--- config.mk ---
export PLATFORM = ihp-sg13g2
export DESIGN_NAME = usb_crc16_tx_ser
export DESIGN_NICKNAME = d
export VERILOG_FILES = /design/src/rtl/usb_tx_pkg.sv /design/src/rtl/usb_tx_byte_buf.sv /design/src/rtl/usb_crc16_tx_ser.sv
export SDC_FILE = /design/constraint.sdc
export NUM_CORES = 1
export LEC_CHECK = 0
export BUFFER_PORTS_ARGS = -buffer_cell sg13g2_buf_4
export CORE_UTILIZATION = 40
export CTS_CLUSTER_SIZE = 8
export DETAILED_ROUTE_END_ITERATION = 7
export PLACE_DENSITY = 0.69
export RECOVER_POWER = 50
export SYNTH_ARGS = -nofsm -noshare
export SYNTH_HDL_FRONTEND = slang
export SYNTH_SLANG_ARGS = --single-unit
--- constraint.sdc ---
create_clock -name clk -period 2.3 [get_ports clk]
set_input_delay 0.23 -clock clk [delete_from_list [all_inputs] [get_ports clk]]
set_output_delay 0.23 -clock clk [all_outputs]
set_load 0.05 [all_outputs]
--- src/rtl/usb_tx_pkg.sv ---
// Shared types and constants for the USB transmit serializer.
// Build option: USB_TX_CRC_INV_EN selects complemented CRC bits on the wire.
package usb_tx_pkg;

    localparam int USB_DATA_W = 8;
    localparam int USB_CRC_W  = 16;

    // CRC is appended starting from its most significant bit
    localparam bit CRC_MSB_FIRST = 1'b1;

    typedef enum logic [2:0] {
        IDLE,
        DATA,
        CRC_LOAD,
        CRC,
        DONE
    } tx_state_t;

endpackage

--- src/rtl/usb_tx_byte_buf.sv ---
// One-entry byte holding register with valid/ready handshake and last flag.
// Ready is taken straight from the empty flag so the source never waits on logic.
module usb_tx_byte_buf
    import usb_tx_pkg::*;
#(
    parameter int DATA_W = USB_DATA_W
) (
    input  logic              clk,
    input  logic              reset_l,
    input  logic [DATA_W-1:0] byte_di,
    input  logic              byte_vld,
    input  logic              byte_last,
    output logic              byte_rdy,
    input  logic              pop_i,
    output logic [DATA_W-1:0] data_o,
    output logic              last_o,
    output logic              full_o
);

    logic              full_q, full_d;
    logic              last_q, last_d;
    logic [DATA_W-1:0] data_q, data_d;

    assign byte_rdy = ~full_q;
    assign full_o   = full_q;
    assign data_o   = data_q;
    assign last_o   = last_q;

    always_comb begin
        full_d = full_q;
        last_d = last_q;
        data_d = data_q;
        if (pop_i) begin
            full_d = 1'b0;
        end
        if (byte_vld && !full_q) begin
            full_d = 1'b1;
            last_d = byte_last;
            data_d = byte_di;
        end
    end

    always_ff @(posedge clk or negedge reset_l) begin
        if (!reset_l) begin
            full_q <= 1'b0;
            last_q <= 1'b0;
            data_q <= '0;
        end else begin
            full_q <= full_d;
            last_q <= last_d;
            data_q <= data_d;
        end
    end

endmodule

--- src/rtl/usb_crc16_tx_ser.sv ---
// USB transmit serializer: bytes out LSB-first, then the CRC snapshot MSB-first.
// Build option: USB_TX_CRC_INV_EN transmits the CRC bits complemented.
module usb_crc16_tx_ser
    import usb_tx_pkg::*;
#(
    parameter int DATA_W = USB_DATA_W,
    parameter int CRC_W  = USB_CRC_W
) (
    input  logic              clk,
    input  logic              reset_l,
    input  logic              bit_en,
    input  logic [DATA_W-1:0] byte_di,
    input  logic              byte_vld,
    input  logic              byte_last,
    output logic              byte_rdy,
    input  logic [CRC_W-1:0]  crc16_i,
    output logic              crc16_di,
    output logic              crc16_en,
    output logic              ser_do,
    output logic              ser_vld,
    output logic              busy,
    output logic              pkt_done,
    output logic              underrun
);

    localparam int BW = $clog2(DATA_W);
    localparam int CW = $clog2(CRC_W);
    localparam logic [BW-1:0] BIT_LAST = BW'(DATA_W - 1);
    localparam logic [CW-1:0] CRC_LAST = CW'(CRC_W - 1);

`ifdef USB_TX_CRC_INV_EN
    localparam logic CRC_INV = 1'b1;
`else
    localparam logic CRC_INV = 1'b0;
`endif

    tx_state_t         state_q, state_d;
    logic [DATA_W-1:0] shift_q, shift_d;
    logic [BW-1:0]     bitcnt_q, bitcnt_d;
    logic              cur_last_q, cur_last_d;
    logic [CRC_W-1:0]  crcsh_q, crcsh_d;
    logic [CW-1:0]     crccnt_q, crccnt_d;
    logic              underrun_q, underrun_d;

    logic              pop;
    logic [DATA_W-1:0] hold_data;
    logic              hold_last;
    logic              hold_full;
    logic              crc_bit;

    usb_tx_byte_buf #(
        .DATA_W (DATA_W)
    ) u_buf (
        .clk       (clk),
        .reset_l   (reset_l),
        .byte_di   (byte_di),
        .byte_vld  (byte_vld),
        .byte_last (byte_last),
        .byte_rdy  (byte_rdy),
        .pop_i     (pop),
        .data_o    (hold_data),
        .last_o    (hold_last),
        .full_o    (hold_full)
    );

    assign crc_bit  = CRC_MSB_FIRST ? crcsh_q[CRC_W-1] : crcsh_q[0];
    assign busy     = (state_q != IDLE);
    assign underrun = underrun_q;

    always_comb begin
        state_d    = state_q;
        shift_d    = shift_q;
        bitcnt_d   = bitcnt_q;
        cur_last_d = cur_last_q;
        crcsh_d    = crcsh_q;
        crccnt_d   = crccnt_q;
        underrun_d = 1'b0;
        pop        = 1'b0;
        ser_do     = 1'b0;
        ser_vld    = 1'b0;
        crc16_di   = 1'b0;
        crc16_en   = 1'b0;
        pkt_done   = 1'b0;

        unique case (state_q)
            IDLE: begin
                if (hold_full) begin
                    shift_d    = hold_data;
                    cur_last_d = hold_last;
                    bitcnt_d   = '0;
                    pop        = 1'b1;
                    state_d    = DATA;
                end
            end
            DATA: begin
                crc16_di = shift_q[0];
                if (bit_en) begin
                    ser_do   = shift_q[0];
                    ser_vld  = 1'b1;
                    crc16_en = 1'b1;
                    shift_d  = shift_q >> 1;
                    bitcnt_d = bitcnt_q + BW'(1);
                    if (bitcnt_q == BIT_LAST) begin
                        if (cur_last_q) begin
                            state_d = CRC_LOAD;
                        end else if (hold_full) begin
                            // back-to-back reload keeps the bit stream gapless
                            shift_d    = hold_data;
                            cur_last_d = hold_last;
                            bitcnt_d   = '0;
                            pop        = 1'b1;
                        end else begin
                            underrun_d = 1'b1;
                            state_d    = IDLE;
                        end
                    end
                end
            end
            CRC_LOAD: begin
                // crc16_i already includes the final data bit here
                crcsh_d  = crc16_i;
                crccnt_d = '0;
                state_d  = CRC;
            end
            CRC: begin
                if (bit_en) begin
                    ser_do   = crc_bit ^ CRC_INV;
                    ser_vld  = 1'b1;
                    crccnt_d = crccnt_q + CW'(1);
                    if (CRC_MSB_FIRST) begin
                        crcsh_d = {crcsh_q[CRC_W-2:0], 1'b0};
                    end else begin
                        crcsh_d = {1'b0, crcsh_q[CRC_W-1:1]};
                    end
                    if (crccnt_q == CRC_LAST) begin
                        state_d = DONE;
                    end
                end
            end
            DONE: begin
                pkt_done = 1'b1;
                state_d  = IDLE;
            end
            default: begin
                state_d = IDLE;
            end
        endcase
    end

    always_ff @(posedge clk or negedge reset_l) begin
        if (!reset_l) begin
            state_q    <= IDLE;
            shift_q    <= '0;
            bitcnt_q   <= '0;
            cur_last_q <= 1'b0;
            crcsh_q    <= '0;
            crccnt_q   <= '0;
            underrun_q <= 1'b0;
        end else begin
            state_q    <= state_d;
            shift_q    <= shift_d;
            bitcnt_q   <= bitcnt_d;
            cur_last_q <= cur_last_d;
            crcsh_q    <= crcsh_d;
            crccnt_q   <= crccnt_d;
            underrun_q <= underrun_d;
        end
    end

endmodule
==> results of run 1 <==
-- critical path, stage by stage (launching register included) --
cell and delay [ns]:
dfrbpq_1 0.21, buf_1 0.15, inv_1 0.09, buf_1 0.16, nand2_2 0.10, nor2_1 0.08
buf_4 0.14
-- through the flow --
| stage | cell area [sq um] | total power [mW] | util [%] | instances | setup slack, ns |
|---|---|---|---|---|---|
| 4_1_cts | 4950 | 2.80 | 46.6 | 309 | 0.876 |
| 3_3_place_gp | 4810 | 2.45 | 45.2 | 298 | 0.957 |
| 3_5_place_dp | 4810 | 2.47 | 45.2 | 298 | 0.920 |
| 6_report | 4930 | 2.78 | 46.4 | 309 | 0.899 |
| 5_1_grt | 4930 | 2.95 | 46.4 | 309 | 0.777 |
| 2_1_floorplan | 4380 | 2.33 | - | 254 | 1.12 |
-- area by class of cell --
type / count / area (sq um)
Sequential cell: 46 / 2250
Clock inverter: 2 / 10.9
Fill cell: 648 / 5700
Timing Repair Buffer: 60 / 682
Inverter: 46 / 250
Clock buffer: 9 / 131
Multi-Input combinational cell: 146 / 1600
-- cells by family after synthesis --
group / synth area share, %
muxes: 3.73
AOI/OAI and AO/OA: 19.8
buffers and inverters: 12.0
and+or+nand+nor: 13.1
DFF: 51.4
-- metal layers --
layer	vias to the layer above	share of wire, %	wire (um)
Metal4	0	2.1	156
Metal5	-	0	0
Metal3	27	45	3290
Metal1	1015	-	-
Metal2	856	53	3860
-- layout by cell type (no fill, tap or decap) --
| cell type | Yosys | routed |
|---|---|---|
| inv_1 | 46 | 48 |
| dfrbpq_1 | 46 | 46 |
| buf_4 | 1 | 43 |
| buf_1 | 4 | 26 |
| o21ai_1 | 24 | 24 |
| a221oi_1 | 17 | 17 |
| a21o_1 | 17 | 17 |
| nand2_1 | 13 | 13 |
| a21oi_1 | 10 | 10 |
| nor3_1 | 10 | 10 |
| mux2_1 | 9 | 9 |
| a22oi_1 | 9 | 9 |
| nor2_1 | 7 | 7 |
| and3_1 | 6 | 6 |
| nand3_1 | 5 | 5 |
| nand2b_1 | 4 | 5 |
| and2_1 | 3 | 3 |
| nand3b_1 | 2 | 2 |
| nand2_2 | 2 | 2 |
| nor2b_1 | 2 | 2 |
| nand4_1 | 2 | 2 |
| nor2b_2 | 1 | 1 |
| nor4_2 | 1 | 1 |
| nor3_2 | 1 | 1 |
-- sequential cells by signal, summed over array words and instances (netlist names) --
name	cells
u_buf.data_o	8
crccnt_q	4
underrun	1
crcsh_q	16
cur_last_q	1
u_buf.last_o	1
u_buf.full_o	1
bitcnt_q	3
state_q	3
shift_q	8
-- worst max-delay path by stage --
stage	endpoint	slack, ns	depth (start not counted)
2_1_floorplan	bitcnt_q[1]	1.12	5
3_3_place_gp	shift_q[2]	0.96	7
3_5_place_dp	crcsh_q[9]	0.92	8
4_1_cts	crc16_di	0.88	6
5_1_grt	crc16_di	0.78	6
6_report	crc16_di	0.90	6
-- power groups by stage --
stage / registers [mW] / clock network, mW / logic, mW
after floorplan: 1.62 / 0 / 0.717
after global placement: 1.66 / 0 / 0.796
after detailed placement: 1.66 / 0 / 0.813
after CTS: 1.65 / 0.329 / 0.825
after global routing: 1.67 / 0.354 / 0.927
final: 1.64 / 0.320 / 0.820
==> impl_metrics.tcl, run 1 <==
set metrics [dict create \
    drt_wl_total_um 7300 \
    reg2reg_slack_ns 0.96 \
    cts_max_level 3 \
    start_kind "flip-flop" \
    hp-start "byte_last" \
    taps 0 \
    dr.first_iter.drc_count 126 \
    gr-total-overflow 0 \
    arrival_ns 1.17 \
    synth_area_sq_mm 0.00438 \
    ios 37 \
    hold_slack_ns 0.157 \
    antenna_found_initial 0 \
    min_path_type "input pin to flip-flop" \
    syn_area_per_cell_sq_um 17.3 \
    clkPwrFrac_pct 11.5 \
    io_buffers 36 \
    grt_util_metal3_pct 8.53 \
    diodes 0 \
    finalHoldViolCount 0 \
    hold_end "u_buf.last_o" \
    use_metal2_pct 13.7 \
    switching_power_mw 0.775 \
    track_usage_pct 5.44 \
    reg2reg_depth 6 \
    yosysSeqAreaShare_pct 51.4 \
    synthTopCellsByCount "dfrbpq_1, inv_1, o21ai_1" \
    initial_utilization_pct 41.2 \
    cts_setup_buffers 0 \
    drc_errors 0 \
    reg2reg_to "crcsh_q[2]" \
    synthCells 254 \
    busiest_layer "Metal2" \
    grt_max_degree 9 \
    clk_latency_ns 0.24 \
    cts_resized 0 \
    cp-startpoint "state_q[1]" \
    nNetsFinal 338 \
    synth.largest_area_cell "dfrbpq_1" \
    switching_share_pct 27.9 \
    p_int_mw 2.01 \
    grt_pass1_wl_um 11800 \
    slew_headroom_pct 84.7 \
    powerDensity_mw_per_mm2 564 \
    synth_seq_cells 46 \
    cts_tree "done" \
    cts_buffer_depth 2 \
    setup_tns_ns 0 \
    syn_nets 283 \
    die_w_um 140 \
    place_hpwl_um 5530 \
    grt_use_metal4_pct 0.168 \
    rsz0062_at_grt "no" \
    finalSetupViolations 0 \
    core-area_sq_mm 0.0106 \
    slew_violations 0 \
    crit_path_end_kind "primary output" \
    synth_warnings 1 \
    yosysTopAreaCellShare_pct 51.4 \
    cellLeakagePower_nw 380 \
    area_delta_synth_final_pct 12.4 \
    crit_required_ns 2.07 \
    cts.reportedPaths.clkPinSlew_ns 0.04 \
    gp_congestion 0.481 \
    grt_pass1_vias 2015 \
    vias 1898 \
    timing.fmax_mhz 714 \
    whs_path_depth 3 \
    cts_sinks 46 \
    peakVddDrop_mv 9.42 \
    drv_fanout 0 \
    fp-row-count 27 \
    drive_gt1_share_pct 15.5 \
    path_max_fanout 8 \
    postCtsHoldBufs 0 \
    ant_nets 0 \
    firstDrtPassIters 4 \
    worst_slew_pin_slew_ns 0.384 \
    outcome "completed" \
    finalCritPeriodShare_pct 60.9 \
    layout_min_cycle_time_ns 1.40 \
    skew_ns 0.00588 \
    critPathKind "flip-flop to primary output" \
    combPwrFrac_pct 29.5 \
    synth_area_leaders "dfrbpq_1, inv_1, a221oi_1" \
    r2r-start "state_q[2]" \
    max-cap-violations 0 \
    wl_per_cell_um 23.6 \
    yosysUniqueCellTypes 28 \
    die_area_sq_mm 0.0195 \
    die_h_um 140 \
    cts-buffers-inserted 9 \
    cts-root-buf "buf_4" \
    yosys_most_used_dff "dfrbpq_1" \
    seq_power_share_pct 59.0 \
    vias_per_cell 6.14 \
]
Power figures use the tool's default switching activity.
==> inputs of run 2 (changes only) <==
Settings changed: ABC_AREA set to 1.
Clock period 2.3 ns to 1.3 ns, I/O delays scaled along.
==> run 2 against run 1 <==
  * Clock-buffer cell count is the same
  * First-iteration DRC count grew 4.0%
  * Via count shrank 1.0%
  * Clock skew shrank 0.0017 ns
  * Synthesized cell count rose by 6.7%
  * Wire length decreased by 5.6%
  * Sequential share of layout area rose by 0.36 points
  * Non-clock buffer count is 2 higher
  * Combinational power is 100% higher
  * Power is 90% higher
  * Core utilization grew 2.6 points
==> impl_metrics.tcl, run 2 <==
set metrics [dict create \
    final_common_cell "nand2_1" \
    dr_wl_metal3_um 3080 \
    syn_nets 300 \
    syn_area_per_cell_sq_um 15.4 \
    yosysSeqAreaShare_pct 54.0 \
    reg2reg_to "crcsh_q[9]" \
    cts-root-buf "buf_4" \
    yosysUniqueCellTypes 22 \
    cts_setup_buffers 0 \
    worst_slew_pin_slew_ns 0.229 \
    cts.reportedPaths.clkPinSlew_ns 0.05 \
    drv_fanout 0 \
    setup_tns_ns 0 \
    critPathKind "flip-flop to flip-flop" \
    synth_seq_cells 46 \
    die_area_sq_mm 0.0188 \
    drc_errors 0 \
    clk_latency_ns 0.22 \
    cts_tree "done" \
    die_w_um 137 \
    yosysTopAreaCellShare_pct 54.0 \
    start_kind "flip-flop" \
    final_cell_mix "nand2_1, dfrbpq_1, buf_4" \
    finalHoldViolCount 0 \
    cts_resized 0 \
    cts_sinks 46 \
    synthTopCellsByCount "nand2_1, dfrbpq_1, o21ai_1" \
    postCtsHoldBufs 0 \
    synth_area_leaders "dfrbpq_1, nand2_1, o21ai_1" \
    peakVddDrop_mv 6.34 \
    gr-total-overflow 0 \
    drt_wl_total_um 6890 \
    wl_metal2_um 3700 \
    io_buffers 36 \
    seq_area_sq_mm 0.00226 \
    outcome "completed" \
    multi_input_area_sq_mm 0.00158 \
    synth_area_sq_mm 0.00417 \
    max-cap-violations 0 \
    synth_most_common_cell "nand2_1" \
    slew_headroom_pct 90.9 \
    layout_min_cycle_time_ns 1.18 \
    antenna_found_initial 0 \
    grt_pass1_vias 1959 \
    fp-row-count 26 \
    skew_ns 0.00421 \
    ant_nets 0 \
    ios 37 \
    reg2reg_depth 6 \
    track_usage_pct 5.18 \
    cts_buffer_depth 2 \
    core-area_sq_mm 0.0100 \
    area_delta_synth_final_pct 17.2 \
    grt_max_degree 9 \
    synth_warnings 1 \
    rsz0062_at_grt "no" \
    firstDrtPassIters 4 \
    max_flop_register "crcsh_q" \
    routed-wl-metal4_um 117 \
    place_hpwl_um 5460 \
    crit_required_ns 1.40 \
    yosys_most_used_dff "dfrbpq_1" \
    largest_reg_flops 16 \
    fillers 614 \
    drive_gt1_share_pct 19.4 \
    r2r-start "state_q[0]" \
    crit_path_end_kind "flip-flop" \
    finalSetupViolations 0 \
    hold_slack_ns 0.0797 \
    finalCritPeriodShare_pct 90.5 \
    vias 1879 \
    cts-buffers-inserted 9 \
    cts_max_level 3 \
    synthCells 271 \
    min_path_type "input pin to flip-flop" \
    cp-startpoint "state_q[0]" \
    dr.first_iter.drc_count 131 \
    reg2reg_slack_ns 0.12 \
    slew_violations 0 \
    grt_pass1_wl_um 11200 \
    gp_congestion 0.501 \
    nNetsFinal 364 \
    diodes 0 \
    vias_per_cell 5.61 \
    die_h_um 137 \
    timing.fmax_mhz 850 \
    powerDensity_mw_per_mm2 1080 \
    path_max_fanout 8 \
    endpoint "crcsh_q[9]" \
    taps 0 \
    wl_per_cell_um 20.6 \
    initial_utilization_pct 41.7 \
    cellLeakagePower_nw 342 \
    synth.largest_area_cell "dfrbpq_1" \
    arrival_ns 1.27 \
]
==> run 2: worst min-delay path by stage <==
stage | start | endpoint | slack, ns | cells after the start
CTS | crc16_i[0] | crcsh_q[0] | 0.07 | 3
floorplan | reset_l | bitcnt_q[0] | 0.23 | 0
detailed placement | crccnt_q[1] | crccnt_q[1] | 0.27 | 2
global placement | crccnt_q[1] | crccnt_q[1] | 0.27 | 2
finish | crc16_i[0] | crcsh_q[0] | 0.08 | 3
global route | byte_di[3] | u_buf.data_o[3] | 0.06 | 3
==> run 2: per-layer routing <==
layer	GRT usage, %	vias to the layer above	share of wire, %
Metal1	-	1038	-
Metal2	12.7	813	54
Metal4	0	0	1.7
Metal5	0	-	0
Metal3	8.54	28	45
==> run 2: worst max-delay path, stage by stage (launching register included) <==
cell,delay [ns]
dfrbpq_1,0.29
inv_4,0.06
o21ai_1,0.18
buf_1,0.21
buf_1,0.19
nand2_1,0.07
o21ai_1,0.05
==> run 2: logic make-up (layout without fill, tap and decap cells) <==
kind of cell,after synthesis,count (layout),share of synthesized area [%]
simple gates,128,128,24.9
buf+inv,40,104,8.34
mux,2,2,0.869
flops,46,46,54.0
compound gates,55,55,12.0
==> run 2: power breakdown <==
part	switching, mW	internal [mW]
sequential	0.227	2.82
clock	0.294	0.259
combinational	1.03	0.655
total	1.55	3.74
==> run 2: cell type report <==
cell class | instances | area share, %
flip-flops and latches | 46 | 46.1
multi-input cells | 185 | 32.3
repair buffers | 62 | 14.9
inverters | 31 | 3.82
clock buffers | 9 | 2.67
clock inverters | 2 | 0.222
==> run 2: metrics by stage <==
step	std cells	area, sq um	power [mW]	util, %	setup WS [ns]
finish	335	4890	5.28	48.9	0.124
global route	335	4890	5.62	48.9	0.0107
CTS	335	4900	5.31	49.0	0.0419
detailed placement	324	4760	4.75	47.6	0.150
global placement	324	4760	4.71	47.6	0.198
floorplan	271	4180	4.34	-	0.0936
==> inputs of run 3 (changes only) <==
Settings changed: CORE_ASPECT_RATIO set to 1.2.
==> run 3 against run 2 <==
  * Wire length is 0.86% lower
  * Highest routed layer unchanged
  * Critical path depth fell by 2
  * Cell count down 0.90%
  * Register-to-register slack gained 0.06 ns
  * Critical endpoint is now ser_do
  * Global-route usage grew 0.35 points
  * Via count shrank 1.8%
  * Largest power group unchanged
==> impl_metrics.tcl, run 3 (synthesis gave the netlist of run 2 again) <==
set metrics [dict create \
    outcome "completed" \
    grt_pass1_vias 1961 \
    cts_max_level 3 \
    skew_ns 0.00410 \
    grt_max_degree 9 \
    clk_latency_ns 0.22 \
    rsz0062_at_grt "no" \
    crit_cells 4 \
    finalSetupViolations 0 \
    path_max_fanout 6 \
    reg2reg_to "shift_q[2]" \
    start_kind "flip-flop" \
    highest_layer "Metal4" \
    hold_slack_ns 0.0772 \
    initial_utilization_pct 41.1 \
    cts_setup_buffers 0 \
    antenna_found_initial 0 \
    final_util_pct 47.6 \
    slew_violations 0 \
    dr.first_iter.drc_count 139 \
    cts-root-buf "buf_4" \
    gr-total-overflow 0 \
    setup_tns_ns 0 \
    drive_gt1_share_pct 18.4 \
    largest_reg_flops 16 \
    critPathKind "flip-flop to primary output" \
    reg2reg_depth 7 \
    drc_errors 0 \
    report.power.total_mw 5.21 \
    drt_wl_total_um 6830 \
    finalCritPeriodShare_pct 89.8 \
    max_flop_register "crcsh_q" \
    diodes 0 \
    final_common_cell "nand2_1" \
    cts_tree "done" \
    die_area_sq_mm 0.0188 \
    cts_sinks 46 \
    r2r-start "state_q[1]" \
    core-area_sq_mm 0.0102 \
    cpLargestDelayFamily "simple AND/OR/NAND/NOR gates" \
    crit_required_ns 1.17 \
    wl_per_cell_um 20.6 \
    min_path_type "input pin to flip-flop" \
    endpoint "ser_do" \
    critPathSlowestCell "dfrbpq_1" \
    cts-buffers-inserted 9 \
    layout_min_cycle_time_ns 1.17 \
    area_delta_synth_final_pct 15.7 \
    vias 1846 \
    fillers 628 \
    vias_per_cell 5.56 \
    peakVddDrop_mv 6.95 \
    grt_pass1_wl_um 11700 \
    timing.fmax_mhz 857 \
    die_w_um 128 \
    ant_nets 0 \
    finalHoldViolCount 0 \
    wl_metal2_um 3730 \
    slew_headroom_pct 91.2 \
    place_hpwl_um 5430 \
    max-cap-violations 0 \
    cts.reportedPaths.clkPinSlew_ns 0.05 \
    fp-row-count 29 \
    final_cell_mix "nand2_1, dfrbpq_1, buf_4" \
    cellLeakagePower_nw 354 \
    reg2reg_slack_ns 0.18 \
    ios 37 \
    crit_chain "nor2_2 > nand2_1 > a21oi_1 > buf_4" \
    die_h_um 147 \
    nNetsFinal 361 \
    taps 0 \
    track_usage_pct 5.53 \
    cts_buffer_depth 2 \
    dr_wl_metal3_um 2950 \
    cp-startpoint "state_q[2]" \
    crit_path_max_incr_delay_ns 0.24 \
    arrival_ns 1.04 \
    routed-wl-metal4_um 152 \
    firstDrtPassIters 4 \
    drv_fanout 0 \
    crit_path_end_kind "primary output" \
    powerDensity_mw_per_mm2 1080 \
    gp_congestion 0.465 \
    worst_slew_pin_slew_ns 0.222 \
    critPathBufInv 1 \
    io_buffers 36 \
]
-- run 3: worst min path at each step --
| stage | start | endpoint | slack [ns] | cells past startpoint |
|---|---|---|---|---|
| floorplan | reset_l | bitcnt_q[0] | 0.23 | 0 |
| global placement | bitcnt_q[2] | bitcnt_q[2] | 0.27 | 2 |
| detailed placement | bitcnt_q[2] | bitcnt_q[2] | 0.27 | 2 |
| CTS | byte_di[3] | u_buf.data_o[3] | 0.06 | 3 |
| global route | byte_di[5] | u_buf.data_o[5] | 0.06 | 3 |
| finish | byte_di[1] | u_buf.data_o[1] | 0.08 | 3 |
-- run 3: metrics by stage --
| step | setup WS (ns) | std cells | area [sq um] |
|---|---|---|---|
| finish | 0.133 | 332 | 4830 |
| global route | 0.0233 | 332 | 4830 |
| CTS | 0.0743 | 332 | 4870 |
| detailed placement | 0.191 | 321 | 4720 |
| global placement | 0.200 | 321 | 4720 |
| floorplan | 0.0936 | 271 | 4180 |
-- run 3: report_power, final --
group          internal [mW]  switching [mW]
Clock                  0.259           0.294
Combinational          0.616            1.01
Sequential              2.82           0.216
Total                   3.70            1.52
-- run 3: final cells by class --
type                       count  area [sq um]  share of cell area, %
multi-input combinational    185          1580                   32.6
timing repair buffer          59           671                   13.9
sequential                    46          2260                   46.7
inverter                      31           187                   3.87
clock inverter                 2          10.9                  0.225
clock buffer                   9           131                   2.70
-- run 3: tightest hold or removal path: stages --
cell     delay, ns
buf_4         0.06
nor2_1        0.05
a21oi_1       0.03
-- run 3: metal layers --
| metal | up-vias | GRT usage (%) |
|---|---|---|
| Metal3 | 21 | 8.47 |
| Metal5 | - | 0 |
| Metal2 | 794 | 14.2 |
| Metal4 | 0 | 0 |
| Metal1 | 1031 | - |
-- run 3: timing repair --
action	4_1_cts	5_1_grt
hold buffers	0	0
setup endpoints to repair	0	1
resized for setup	0	1
